[src/rtl/ce_window_gen.sv]
// Sliding-window generator feeding the convolution engine: buffers KERNEL-1 lines
// and emits every fully-inside KERNEL x KERNEL x CL_IN window, packed for data2conv.
module ce_window_gen #(
    parameter int CL_IN  = 4,
    parameter int KERNEL = 3,
    parameter int N      = 2,
    parameter int IMG_W  = 8,
    parameter int IMG_H  = 8
) (
    input  logic                             clk,
    input  logic                             rst,
    input  logic [CL_IN*N-1:0]               pix_in,
    input  logic                             en_in,
    output logic [CL_IN*KERNEL*KERNEL*N-1:0] data2conv,
    output logic                             en_out,
    output logic                             frame_done
);
    localparam int PW = CL_IN * N;
    localparam int WW = CL_IN * KERNEL * KERNEL * N;
    localparam int CW = (IMG_W > 1) ? $clog2(IMG_W) : 1;
    localparam int RW = (IMG_H > 1) ? $clog2(IMG_H) : 1;
    localparam logic [CW-1:0] COL_LAST = CW'(IMG_W - 1);
    localparam logic [RW-1:0] ROW_LAST = RW'(IMG_H - 1);
    localparam logic [CW-1:0] COL_MIN  = CW'(KERNEL - 1);
    localparam logic [RW-1:0] ROW_MIN  = RW'(KERNEL - 1);

    logic [CW-1:0] col_q, col_d;
    logic [RW-1:0] row_q, row_d;
    logic [PW-1:0] win_q   [KERNEL][KERNEL];
    logic [PW-1:0] win_d   [KERNEL][KERNEL];
    logic [PW-1:0] col_new [KERNEL];
    logic [WW-1:0] pack_d;
    logic [WW-1:0] data_q;
    logic          vld_d;
    logic          last_d;
    logic          en_out_q;
    logic          frame_done_q;

    generate
        if (KERNEL > 1) begin : g_lb
            // Entry 0 is the newest pixel; entry IMG_W-1 is the same column one line earlier.
            logic [PW-1:0] lb_q [KERNEL-1][IMG_W];

            always_ff @(posedge clk) begin
                if (!rst) begin
                    for (int j = 0; j < KERNEL-1; j++)
                        for (int x = 0; x < IMG_W; x++)
                            lb_q[j][x] <= '0;
                end else if (en_in) begin
                    lb_q[0][0] <= pix_in;
                    for (int j = 1; j < KERNEL-1; j++)
                        lb_q[j][0] <= lb_q[j-1][IMG_W-1];
                    for (int j = 0; j < KERNEL-1; j++)
                        for (int x = 1; x < IMG_W; x++)
                            lb_q[j][x] <= lb_q[j][x-1];
                end
            end

            for (genvar r = 0; r < KERNEL-1; r++) begin : g_col
                assign col_new[r] = lb_q[KERNEL-2-r][IMG_W-1];
            end
        end
    endgenerate

    assign col_new[KERNEL-1] = pix_in;

    always_comb begin
        pack_d = '0;
        for (int r = 0; r < KERNEL; r++) begin
            for (int k = 0; k < KERNEL-1; k++)
                win_d[r][k] = win_q[r][k+1];
            win_d[r][KERNEL-1] = col_new[r];
        end
        for (int c = 0; c < CL_IN; c++)
            for (int r = 0; r < KERNEL; r++)
                for (int k = 0; k < KERNEL; k++)
                    pack_d[(c*KERNEL*KERNEL + r*KERNEL + k)*N +: N] = win_d[r][k][c*N +: N];
    end

    // Validity comes from the raster position, never from window contents.
    always_comb begin
        col_d  = col_q;
        row_d  = row_q;
        last_d = (row_q == ROW_LAST) && (col_q == COL_LAST);
        vld_d  = en_in && (row_q >= ROW_MIN) && (col_q >= COL_MIN);
        if (en_in) begin
            if (col_q == COL_LAST) begin
                col_d = '0;
                row_d = (row_q == ROW_LAST) ? '0 : row_q + 1'b1;
            end else begin
                col_d = col_q + 1'b1;
            end
        end
    end

    always_ff @(posedge clk) begin
        if (!rst) begin
            col_q        <= '0;
            row_q        <= '0;
            data_q       <= '0;
            en_out_q     <= 1'b0;
            frame_done_q <= 1'b0;
            for (int r = 0; r < KERNEL; r++)
                for (int k = 0; k < KERNEL; k++)
                    win_q[r][k] <= '0;
        end else begin
            en_out_q     <= vld_d;
            frame_done_q <= en_in && last_d;
            if (vld_d)
                data_q <= pack_d;
            if (en_in) begin
                col_q <= col_d;
                row_q <= row_d;
                for (int r = 0; r < KERNEL; r++)
                    for (int k = 0; k < KERNEL; k++)
                        win_q[r][k] <= win_d[r][k];
            end
        end
    end

    assign data2conv  = data_q;
    assign en_out     = en_out_q;
    assign frame_done = frame_done_q;

endmodule

[config.mk]
export PLATFORM = asap7
export DESIGN_NAME = ce_window_gen
export DESIGN_NICKNAME = d
export VERILOG_FILES = /design/src/rtl/ce_window_gen.sv
export SDC_FILE = /design/constraint.sdc
export NUM_CORES = 1
export LEC_CHECK = 0
export BUFFER_PORTS_ARGS = -buffer_cell BUFx4_ASAP7_75t_R
export CAP_MARGIN = 20
export CORE_MARGIN = 1
export CORE_UTILIZATION = 40
export CORNER = TC
export CTS_CLUSTER_DIAMETER = 15
export DETAILED_ROUTE_END_ITERATION = 10
export GPL_TIMING_DRIVEN = 0
export HOLD_SLACK_MARGIN = 6.0
export PLACE_DENSITY = 0.68
export SYNTH_ARGS = -nofsm -noshare
export SYNTH_HDL_FRONTEND = slang
export SYNTH_SLANG_ARGS = --single-unit
[constraint.sdc]
# times in ps, capacitances in fF
create_clock -name clk -period 250 [get_ports clk]
set_clock_uncertainty 10 [all_clocks]
set_input_delay 12.5 -clock clk [delete_from_list [all_inputs] [get_ports clk]]
set_output_delay 12.5 -clock clk [all_outputs]
set_load 3 [all_outputs]
==> results of run 1 <==
-- power breakdown --
part / switching, W / internal (W) / total, W
combinational: 0.0000944 / 0.0000874 / 0.000182
sequential: 0.0000280 / 0.00111 / 0.00114
clock: 0.000376 / 0.000522 / 0.000897
total: 0.000498 / 0.00172 / 0.00222
-- metrics by stage --
stage,TNS (ps),utilization [%],setup slack (ps)
after detailed placement,-60.9,44.4,-5.06
after CTS,0,47.8,1.58
final,0,47.9,6.97
after global routing,0,47.9,0.877
after floorplan,0,-,25.5
after global placement,-31.8,44.4,-3.77
-- per-layer routing --
metal	part of all wire, %	track usage [%]
M7	0	0
M3	47	16.2
M5	2.9	1.84
M6	0	0
M4	8.8	2.04
M2	42	20.1
-- cell families after synthesis --
logic type / share of synthesized area, %
flip-flops: 52.3
AO/OA/AOI/OAI: 20.5
buffers and inverters: 10.8
XOR/XNOR: 0.385
AND/OR/NAND/NOR: 16.1
-- what timing repair did --
action | CTS | global route
resized for setup | 0 | 2
setup buffers | 2 | 2
gates cloned | 0 | 0
endpoints found under the setup margin | 37 | 50
hold buffers | 46 | 0
hold endpoints to repair | 224 | 0
-- how the worst min path moves through the flow --
stage                      endpoint  cells after the start       from
floorplan              win_q[0][48]                      1  pix_in[0]
global placement           col_q[1]                      2        rst
detailed placement         row_q[1]                      2        rst
CTS                 g_lb.lb_q[0][4]                      5      en_in
global route          data2conv[70]                      6  pix_in[6]
finish                 win_q[0][63]                      5      en_in
-- state kept, by name, indices dropped and copies added (netlist names) --
signal      cells
col_q           3
data2conv      72
en_out          1
frame_done      1
g_lb.lb_q     110
row_q           3
win_q          34
-- area by class of cell --
cell class / instances / area share (%)
Timing Repair Buffer: 132 / 8.16
Clock buffer: 45 / 4.70
Clock inverter: 1 / 0.0493
Inverter: 173 / 5.14
Sequential cell: 224 / 44.2
Buffer: 72 / 4.05
Multi-Input combinational cell: 451 / 31.2
Tap cell: 130 / 2.56
-- critical path, stage by stage, from the launching register on --
cell	delay, ps
DFFHQNx1_ASAP7_75t_R	59
AO221x1_ASAP7_75t_R	37
BUFx4f_ASAP7_75t_R	29
BUFx12f_ASAP7_75t_R	28
BUFx6f_ASAP7_75t_R	24
OA211x2_ASAP7_75t_R	27
-- cells in the final DEF (no fill, tap or decap) --
master                synthesis  final
OR5x1_ASAP7_75t_R             1      1
BUFx8_ASAP7_75t_R             0     24
NAND2x1_ASAP7_75t_R         217    217
INVx1_ASAP7_75t_R           172    172
BUFx2_ASAP7_75t_R            57    109
BUFx4f_ASAP7_75t_R            1      7
NOR2x1_ASAP7_75t_R            1      1
INVx3_ASAP7_75t_R             1      2
AND2x2_ASAP7_75t_R            3      3
DFFHQNx1_ASAP7_75t_R        224    224
OR4x1_ASAP7_75t_R             1      1
OR3x1_ASAP7_75t_R             3      3
OA211x2_ASAP7_75t_R         216    216
BUFx10_ASAP7_75t_R            0      7
AND3x1_ASAP7_75t_R            3      3
BUFx6f_ASAP7_75t_R            6      5
XNOR2x2_ASAP7_75t_R           1      1
XOR2x2_ASAP7_75t_R            2      2
BUFx12f_ASAP7_75t_R           0      1
BUFx3_ASAP7_75t_R             8     11
AO221x1_ASAP7_75t_R           1      1
OAI21x1_ASAP7_75t_R           2      2
BUFx4_ASAP7_75t_R             0     85
==> implementation parameters, run 1 <==
Parameter                              Value

Synth
  Post-synthesis instance area ... ~120 µm²
  Share of the yosys chip area belonging to registers ... 52.3%
  Area contributors post-synth ... DFFHQNx1_ASAP7_75t_R 52%, OA211x2_ASAP7_75t_R 20%, NAND2x1_ASAP7_75t_R 15%
  Share of async-settable or async-resettable flops after synthesis ... 0%
  Number of standard cells after synthesis ... 920
  Ys flop type ... DFFHQNx1_ASAP7_75t_R
  Cell type contributing the most total cell area after synthesis ... DFFHQNx1_ASAP7_75t_R
  Proportion of netlist area held by the largest area contributor ... 52.3%
  Most frequently used cell type in the post-synthesis netlist ... DFFHQNx1_ASAP7_75t_R
  Net count after synthesis ... 931
  Most numerous cell types in the synthesized netlist ... 224 x DFFHQNx1_ASAP7_75t_R, 217 x NAND2x1_ASAP7_75t_R, 216 x OA211x2_ASAP7_75t_R, 172 x INVx1_ASAP7_75t_R, 57 x BUFx2_ASAP7_75t_R
  Number of storage elements in the synthesis netlist ... 224
  Number of different library cells in the post-synthesis netlist ... 19
  Yosys warning count ... 2
  Average cell area after synthesis ... 0.136 µm²

Floorplanning
  Top-level port count ... 85
  Die ar. ... 387 µm²
  Die Span Y ... 19.7 µm
  Core footprint ... 309 µm²
  Die X-Extent ... 19.7 µm
  Standard-cell rows ... 65
  Initial cell density of the core ... 40.4%

Setup path
  Worst-path maximum fanout ... 10
  Critical path launch point type ... register
  Endpoint class of the critical path ... register
  End of the worst register-to-register path ... data2conv[61]
  Worst path arrival time ... 315 ps
  Data required time at the worst endpoint ... approximately 320 ps
  Launch point of the critical path ... row_q[1]
  CP Class ... reg -> reg
  Critical path destination ... data2conv[61]
  Register-to-register path setup slack ... 7 ps
  Worst reg2reg startpoint ... row_q[1]
  Cell depth of the worst flop-to-flop path ... 5

Routing
  Length of the first detailed-routing pass in iterations ... 4
  Routed via count ... 8370
  Avg Vias per Cell ... 6.82
  Final routed DRC violation total ... 0
  Routed length on M2 ... 1110 µm
  First-iteration detailed-routing DRC count ... 267
  Final ANT Viol Nets ... 0
  Wire per inst ... 2.17 µm
  Routed M3 length ... roughly 1200 µm
  Drt total wl ... roughly 2700 µm
  M4 WL ... 233 µm

STA
  Final hold viol count ... 0
  Slew @ Worst Pin ... 74.7 ps
  Final worst path period share ... 97.2%
  Max frequency ... 4110 MHz
  Fin Hold WS ... 9.95 ps
  RSZ-0062 raised after global routing ... no
  Final count of negative-setup-slack endpoints ... 0
  Slew Viols, Final ... 0
  Time the final worst path needs with I/O delays and setup ... 243 ps
  Worst max-slew margin expressed relative to the limit ... roughly 77%

Pwr
  Power per Cell Area ... between 15000 and 20000 nW/µm²
  Leakage power ... around 140 nW
  Overall Power ... 0.00222 W
  Highest ir drop seen on vdd ... 0.00357 V

Clock network
  Clock tree from TritonCTS ... done
  Number of buffers on the longest clock path ... 3
  H-Tree Depth ... 1
  Clk Latency, worst-skew pair ... 98 ps
  Clock tree root buffer cell ... BUFx4_ASAP7_75t_R
  Clock-pin slew of the registers on the worst-case setup and hold paths ... between 15 and 20 ps
  Sinks on the clock net ... 224
  Number of CTS-inserted buffers ... 26

Final layout
  Inserted Diodes ... 0
  Area taken by multi-input logic gates ... 46.1 µm²
  Post-route design area ... about 150 µm²
  Share of post-route cells with drive strength above 1 ... 43.1%
  Final #Nets ... 1091
  Count of placed standard cells in the final layout, fillers left out ... 1228
  Syn-to-layout area delta ... 18.4%
  Filler Cell Count ... 1542
  Storage element area ... about 65 µm²

Placement
  Placed cell count ... 1132
  Final HPWL from detailed placement ... 1840 µm
  Placed cell areas ... 137 µm²
  Last weighted congestion value of the routability-driven placer ... 0.568
  Input/output buffers ... just over 80

Global route
  Vias in the first global route ... 7746
  All-Layer GR Usage ... under 10%
  Global-route wire length before repair ... around 4000 µm
  Pin count of the biggest net entering global routing ... 13
  GR Overflow Total ... 0

Flow run
  Max-cap viol count ... 0

Hold path
  Worst Hold Class ... in -> reg

Status
  Status ... finished clean
(Power assumes the default switching activity.)
==> inputs of run 2 (changes only) <==
CORE_UTILIZATION = 55   (was 40)
HOLD_SLACK_MARGIN = 5.0   (was 6.0)
PLACE_DENSITY = 0.85   (was 0.68)
==> run 2 against run 1 <==
Clock power is 7.1% lower. Cell area fell by 0.84%. Die area shrank 25%. Critical endpoint is now data2conv[60]. Worst setup slack got worse by 2.7 ps. Register-to-register slack worse by 3 ps. Core utilization rose by 18 points. First-iteration DRC count is 16% lower. Sequential share of layout area increased by 0.37 points. Wire length down 4.1%. Critical path depth is the same. Non-clock buffer count up 1.
==> implementation parameters, run 2 (same netlist as run 1, synthesis figures left out) <==
Parameter                              Value

STA
  RSZ-0062 raised after global routing ... no
  Final worst path period share ... 98.3%
  Final hold viol count ... 0
  Slew Viols, Final ... 0
  Time the final worst path needs with I/O delays and setup ... 246 ps
  Worst max-slew margin expressed relative to the limit ... 77.5%
  Max frequency ... around 4100 MHz
  TNS Setup ... 0 ps
  Final count of negative-setup-slack endpoints ... 0
  Fin Hold WS ... 10.5 ps
  Slew @ Worst Pin ... 72.1 ps

Setup path
  End of the worst register-to-register path ... data2conv[60]
  Data required time at the worst endpoint ... 328 ps
  CP Class ... reg -> reg
  Critical-path cell list ... AO221x1 > BUFx3 > BUFx12f > BUFx6f > OA211x2
  Worst-path maximum fanout ... 10
  CP max stage delay ... 61 ps
  Worst reg2reg startpoint ... row_q[2]
  Critical path launch point type ... register
  Endpoint class of the critical path ... register
  Critical path buffers and inverters ... 3
  Register-to-register path setup slack ... around 4.3 ps
  Top delay family on crit path ... buffers and inverters
  Worst path arrival time ... 323 ps
  Cell at the slowest stage of the critical path ... DFFHQNx1_ASAP7_75t_R
  Cell depth of the worst flop-to-flop path ... 5

Global route
  Vias in the first global route ... 7862
  Pin count of the biggest net entering global routing ... 13
  All-Layer GR Usage ... 10.6%
  Global-route wire length before repair ... 3960 µm
  GR Overflow Total ... 0

Final layout
  Most common cell after layout, fill and taps aside ... DFFHQNx1_ASAP7_75t_R
  Largest register FFs ... 110
  Inserted Diodes ... 0
  Final #Nets ... around 1100
  Post-route design area ... 147 µm²
  Filler Cell Count ... 1026
  Area taken by multi-input logic gates ... 46.1 µm²
  Syn-to-layout area delta ... 17.5%
  Share of post-route cells with drive strength above 1 ... 42.9%
  Top reg by flops ... g_lb.lb_q
  Top library cells by usage in the layout, fill and taps aside ... 224 x DFFHQNx1_ASAP7_75t_R, 217 x NAND2x1_ASAP7_75t_R, 216 x OA211x2_ASAP7_75t_R
  Storage element area ... 65.3 µm²

Placement
  Final HPWL from detailed placement ... between 1500 and 2000 µm
  Placed cell areas ... 136 µm²
  Last weighted congestion value of the routability-driven placer ... 0.583
  Input/output buffers ... 82

Routing
  Routed length on M2 ... 925 µm
  Routed via count ... 8546
  Final ANT Viol Nets ... 0
  Final routed DRC violation total ... 0
  Drt total wl ... approximately 2600 µm
  Wire per inst ... approximately 2.1 µm
  Routed M3 length ... 1190 µm
  First-iteration detailed-routing DRC count ... 225
  Length of the first detailed-routing pass in iterations ... 4
  M4 WL ... 362 µm
  Avg Vias per Cell ... around 7.1

Pwr
  Power per Cell Area ... 14700 nW/µm²
  Overall Power ... roughly 0.0022 W
  Leakage power ... 141 nW
  Highest ir drop seen on vdd ... 0.00540 V

Floorplanning
  Core footprint ... 223 µm²
  Initial cell density of the core ... 56.0%
  Top-level port count ... 85
  Die ar. ... around 290 µm²
  Standard-cell rows ... 55
  Die Span Y ... 17.1 µm
  Die X-Extent ... 17.1 µm

Clock network
  Clock tree from TritonCTS ... done
  Number of CTS-inserted buffers ... 26
  Sinks on the clock net ... ~220
  Clock-pin slew of the registers on the worst-case setup and hold paths ... 17 ps
  H-Tree Depth ... 1
  Clk Latency, worst-skew pair ... 97 ps
  Number of buffers on the longest clock path ... 3
  Clock tree root buffer cell ... BUFx4_ASAP7_75t_R

Hold path
  Hold Crit Depth ... 5
  Worst Hold Class ... in -> reg
  Startpoint of the worst hold path ... en_in
  Hold Path End ... g_lb.lb_q[0][6]

Flow run
  Max-cap viol count ... 0

Status
  Status ... finished clean
==> run 2: cell types whose count changed in the layout (fill, tap and decap cells not counted) <==
cell	previous run	this run
INVx3_ASAP7_75t_R	2	1
BUFx10_ASAP7_75t_R	7	4
BUFx4f_ASAP7_75t_R	7	6
BUFx2_ASAP7_75t_R	109	111
==> run 2: where the power goes <==
group	internal [W]	total [W]	leakage [nW]	switching (W)
clock network	0.000470	0.000833	8.41	0.000362
logic	0.0000879	0.000183	82.1	0.0000952
registers	0.00111	0.00114	50.0	0.0000283
total	0.00167	0.00216	141	0.000486
==> run 2: worst max-delay path by stage <==
stage	start	endpoint	slack (ps)	cells past startpoint
floorplan	col_q[2]	data2conv[32]	25	5
global placement	col_q[2]	data2conv[60]	-2	5
detailed placement	col_q[2]	data2conv[61]	-2	5
CTS	row_q[2]	data2conv[61]	8	5
global route	row_q[2]	data2conv[61]	2	5
finish	row_q[2]	data2conv[60]	4	5
==> run 2: worst min-delay path: cells and delay by family <==
family | cells | cell delay [ps]
buffers and inverters | 3 | 69
AO/OA/AOI/OAI | 1 | 35
AND/OR/NAND/NOR | 1 | 13
==> run 2: what timing repair did <==
action / CTS / global route
cloned: 0 / 0
endpoints found under the setup margin: 10 / 7
hold buffers: 48 / 0
endpoints found under the hold margin: 224 / 0
resized for setup: 0 / 1
setup buffers: 3 / 0
==> run 2: area by class of cell <==
cell class,count,share of cell area (%)
clock buffers,42,4.32
flip-flops and latches,224,44.5
repair buffers,133,8.27
multi-input cells,451,31.4
inverters,173,5.18
plain buffers,72,4.07
well taps,110,2.19
==> run 2: stage by stage <==
stage                     std cells  setup slack (ps)  util [%]
after CTS                      1205              7.54      65.7
final                          1205              4.27      65.8
after global routing           1205              1.68      65.8
after floorplan                 920              25.5         -
after global placement         1112             -1.66      61.2
after detailed placement       1112             -2.32      61.2
==> run 2: per-layer routing <==
metal | vias up | share of wire, % | track usage [%]
M1 | 3297 | - | -
M6 | 0 | 0 | 0
M4 | 74 | 14 | 2.82
M2 | 4549 | 36 | 25.6
M3 | 626 | 47 | 21.1
M5 | 0 | 2.7 | 2.30
M7 | - | 0 | 0
==> inputs of run 3 (changes only) <==
ABC_AREA = 1   (was not set)
==> run 3 against run 2 <==
Hold slack gained 1.3 ps. Synthesized area fell by 0.81%. Worst setup slack improved by 7.4 ps. Critical path type unchanged. Largest cell class unchanged. Global-route usage fell by 1.2 points. Register-to-register slack better by 7 ps. Largest power group unchanged. Synthesized cell count down 2.8%. Clock-buffer cell count shrank 2.
==> implementation parameters, run 3 <==
Parameter                              Value

Pwr
  Highest ir drop seen on vdd ... roughly 0.0047 V
  Leakage power ... 139 nW
  Switching Share ... 21.0%
  Proportion of power drawn by flip-flops and latches ... between 50% and 60%
  Cell-internal power ... 0.00152 W
  Portion of total power attributed to combinational logic ... 4.6%
  Switching power ... between 0.0004 and 0.0005 W
  Power per Cell Area ... 13300 nW/µm²
  Portion of total power attributed to the clock network ... about 40%

Routing
  Length of the first detailed-routing pass in iterations ... 3
  Final routed DRC violation total ... 0
  Routed via count ... between 7000 and 8000
  Avg Vias per Cell ... approximately 6.5
  Uppermost metal layer occupied by signal nets ... M5
  M4 WL ... 191 µm
  Drt total wl ... around 2200 µm
  First-iteration detailed-routing DRC count ... 123
  Routed M3 length ... between 1000 and 1500 µm
  Routed length on M2 ... 863 µm
  Final ANT Viol Nets ... 0
  Wire per inst ... ~1.9 µm

Synth
  Most frequently used cell type in the post-synthesis netlist ... DFFHQNx1_ASAP7_75t_R
  Yosys warning count ... 2
  Average cell area after synthesis ... 0.139 µm²
  Most numerous cell types in the synthesized netlist ... 224 x DFFHQNx1_ASAP7_75t_R, 223 x INVx1_ASAP7_75t_R, 144 x AO22x1_ASAP7_75t_R, 79 x NOR2x1_ASAP7_75t_R, 75 x OAI21x1_ASAP7_75t_R
  Number of different library cells in the post-synthesis netlist ... 19
  Post-synthesis instance area ... 124 µm²
  Share of async-settable or async-resettable flops after synthesis ... 0%
  Number of storage elements in the synthesis netlist ... 224
  Net count after synthesis ... 905
  Share of the yosys chip area belonging to registers ... 52.7%
  Cell type contributing the most total cell area after synthesis ... DFFHQNx1_ASAP7_75t_R
  Ys flop type ... DFFHQNx1_ASAP7_75t_R
  Number of standard cells after synthesis ... 894
  Area contributors post-synth ... DFFHQNx1_ASAP7_75t_R 53%, AO22x1_ASAP7_75t_R 15%, INVx1_ASAP7_75t_R 7.9%
  Proportion of netlist area held by the largest area contributor ... between 50% and 60%

Placement
  Final HPWL from detailed placement ... 1530 µm
  Setup WS pre-CTS ... 8.52 ps
  Placed cell areas ... ~140 µm²
  Last weighted congestion value of the routability-driven placer ... around 0.55
  Input/output buffers ... 83

Final layout
  Largest register FFs ... 110
  Share of post-route cells with drive strength above 1 ... between 20% and 30%
  Final #Nets ... 1069
  Inserted Diodes ... 0
  Top library cells by usage in the layout, fill and taps aside ... 224 x DFFHQNx1_ASAP7_75t_R, 223 x INVx1_ASAP7_75t_R, 144 x AO22x1_ASAP7_75t_R
  Post-route design area ... 145 µm²
  Util after Layout ... 65.4%
  Top reg by flops ... g_lb.lb_q
  Most common cell after layout, fill and taps aside ... DFFHQNx1_ASAP7_75t_R
  Syn-to-layout area delta ... 17.2%

Floorplanning
  Die Span Y ... 17.0 µm
  Standard-cell rows ... 55
  Top-level port count ... 85
  Initial cell density of the core ... 55.8%
  Die X-Extent ... roughly 17 µm
  Die ar. ... 289 µm²
  Core footprint ... 222 µm²

Global route
  GR Overflow Total ... 0
  All-Layer GR Usage ... 9.38%
  Global-route wire length before repair ... 3520 µm
  Pin count of the biggest net entering global routing ... 13
  Vias in the first global route ... 7193

STA
  RSZ-0062 raised after global routing ... no
  Final worst path period share ... 95.3%
  TNS Setup ... 0 ps
  Fin Hold WS ... ~12 ps
  Final count of negative-setup-slack endpoints ... 0
  Final hold viol count ... 0
  Post-route worst setup slack ... 11.7 ps
  Slew Viols, Final ... 0
  Time the final worst path needs with I/O delays and setup ... ~240 ps
  Slew @ Worst Pin ... 69.0 ps
  Worst max-slew margin expressed relative to the limit ... 78.4%
  Max frequency ... 4200 MHz

Clock network
  Cts repair resizes ... 0
  Clk Latency, worst-skew pair ... approximately 97 ps
  Number of CTS-inserted buffers ... 26
  Sinks on the clock net ... between 200 and 250
  Clock-pin slew of the registers on the worst-case setup and hold paths ... 15 ps
  Number of buffers on the longest clock path ... 3
  Clock tree from TritonCTS ... done
  Clock tree root buffer cell ... BUFx4_ASAP7_75t_R
  H-Tree Depth ... 1

Flow run
  Max-cap viol count ... 0

Setup path
  Worst path arrival time ... 309 ps
  Critical path launch point type ... register
  Endpoint class of the critical path ... register
  Worst-path maximum fanout ... 10
  Worst reg2reg startpoint ... col_q[1]
  Cell depth of the worst flop-to-flop path ... 6
  Register-to-register path setup slack ... 12 ps
  CP Class ... reg -> reg
  End of the worst register-to-register path ... data2conv[12]
  Data required time at the worst endpoint ... ~320 ps

Hold path
  Startpoint of the worst hold path ... pix_in[2]
  Worst Hold Class ... in -> reg
  Hold Crit Depth ... 7
  Hold Path End ... data2conv[34]

Status
  Status ... finished clean
## run 3: cell types whose count changed in the layout (fill, tap and decap cells not counted), moves of 4 or more
cell                 delta
AND2x2_ASAP7_75t_R     +71
AO22x1_ASAP7_75t_R    +144
AOI21x1_ASAP7_75t_R     +4
BUFx12f_ASAP7_75t_R     +5
BUFx2_ASAP7_75t_R      -13
BUFx3_ASAP7_75t_R       -4
BUFx4f_ASAP7_75t_R      -4
INVx1_ASAP7_75t_R      +51
NAND2x1_ASAP7_75t_R   -210
NOR2x1_ASAP7_75t_R     +78
OA211x2_ASAP7_75t_R   -216
OAI21x1_ASAP7_75t_R    +73
## run 3: repair_timing
action | CTS | global route
endpoints found under the hold margin | 171 | 1
setup buffers | 0 | 2
endpoints found under the setup margin | 0 | 6
hold buffers | 50 | 1
## run 3: per-stage QoR
step | std cells | power [W]
floorplan | 894 | 0.00117
global placement | 1087 | 0.00118
finish | 1180 | 0.00192
detailed placement | 1087 | 0.00118
CTS | 1177 | 0.00193
global route | 1180 | 0.00196
## run 3: power groups by stage
stage	clock network, W	logic (W)	registers [W]
after floorplan	0	0.0000574	0.00111
after global placement	0	0.0000735	0.00111
after detailed placement	0	0.0000741	0.00111
after CTS	0.000764	0.0000870	0.00107
after global routing	0.000800	0.0000925	0.00107
final	0.000763	0.0000883	0.00107
## run 3: cell type report
class | count | area [µm²]
Buffer | 54 | 5.53
Fill cell | 987 | 76.9
Clock buffer | 40 | 5.67
Multi-Input combinational cell | 391 | 43.1
Inverter | 225 | 9.90
Tap cell | 110 | 3.21
Sequential cell | 224 | 65.3
Timing Repair Buffer | 136 | 12.4
## run 3: routing by layer
layer,vias up,track usage (%)
M4,74,2.43
M3,370,19.3
M1,3112,-
M7,-,0
M6,0,0
M5,0,2.11
M2,4123,21.8
## run 3: logic make-up after synthesis
family / share of synthesized area (%)
XOR/XNOR: 0.259
buffers and inverters: 12.5
AND/OR/NAND/NOR: 11.8
flip-flops: 52.7
AO/OA/AOI/OAI: 22.8
## run 3: worst max-delay path, cell delays in order (launching register included)
cell,delay [ps]
DFFHQNx1_ASAP7_75t_R,67
NAND2x1_ASAP7_75t_R,27
NAND2x2_ASAP7_75t_R,20
BUFx6f_ASAP7_75t_R,24
BUFx2_ASAP7_75t_R,32
AND2x2_ASAP7_75t_R,28
NOR2x1_ASAP7_75t_R,11
## run 3: worst max path at each step
stage	from	endpoint	slack, ps
2_1_floorplan	row_q[1]	data2conv[0]	36
3_3_place_gp	row_q[1]	data2conv[11]	7
3_5_place_dp	row_q[1]	data2conv[11]	9
4_1_cts	row_q[1]	data2conv[11]	6
5_1_grt	col_q[1]	data2conv[14]	5
6_report	col_q[1]	data2conv[12]	12
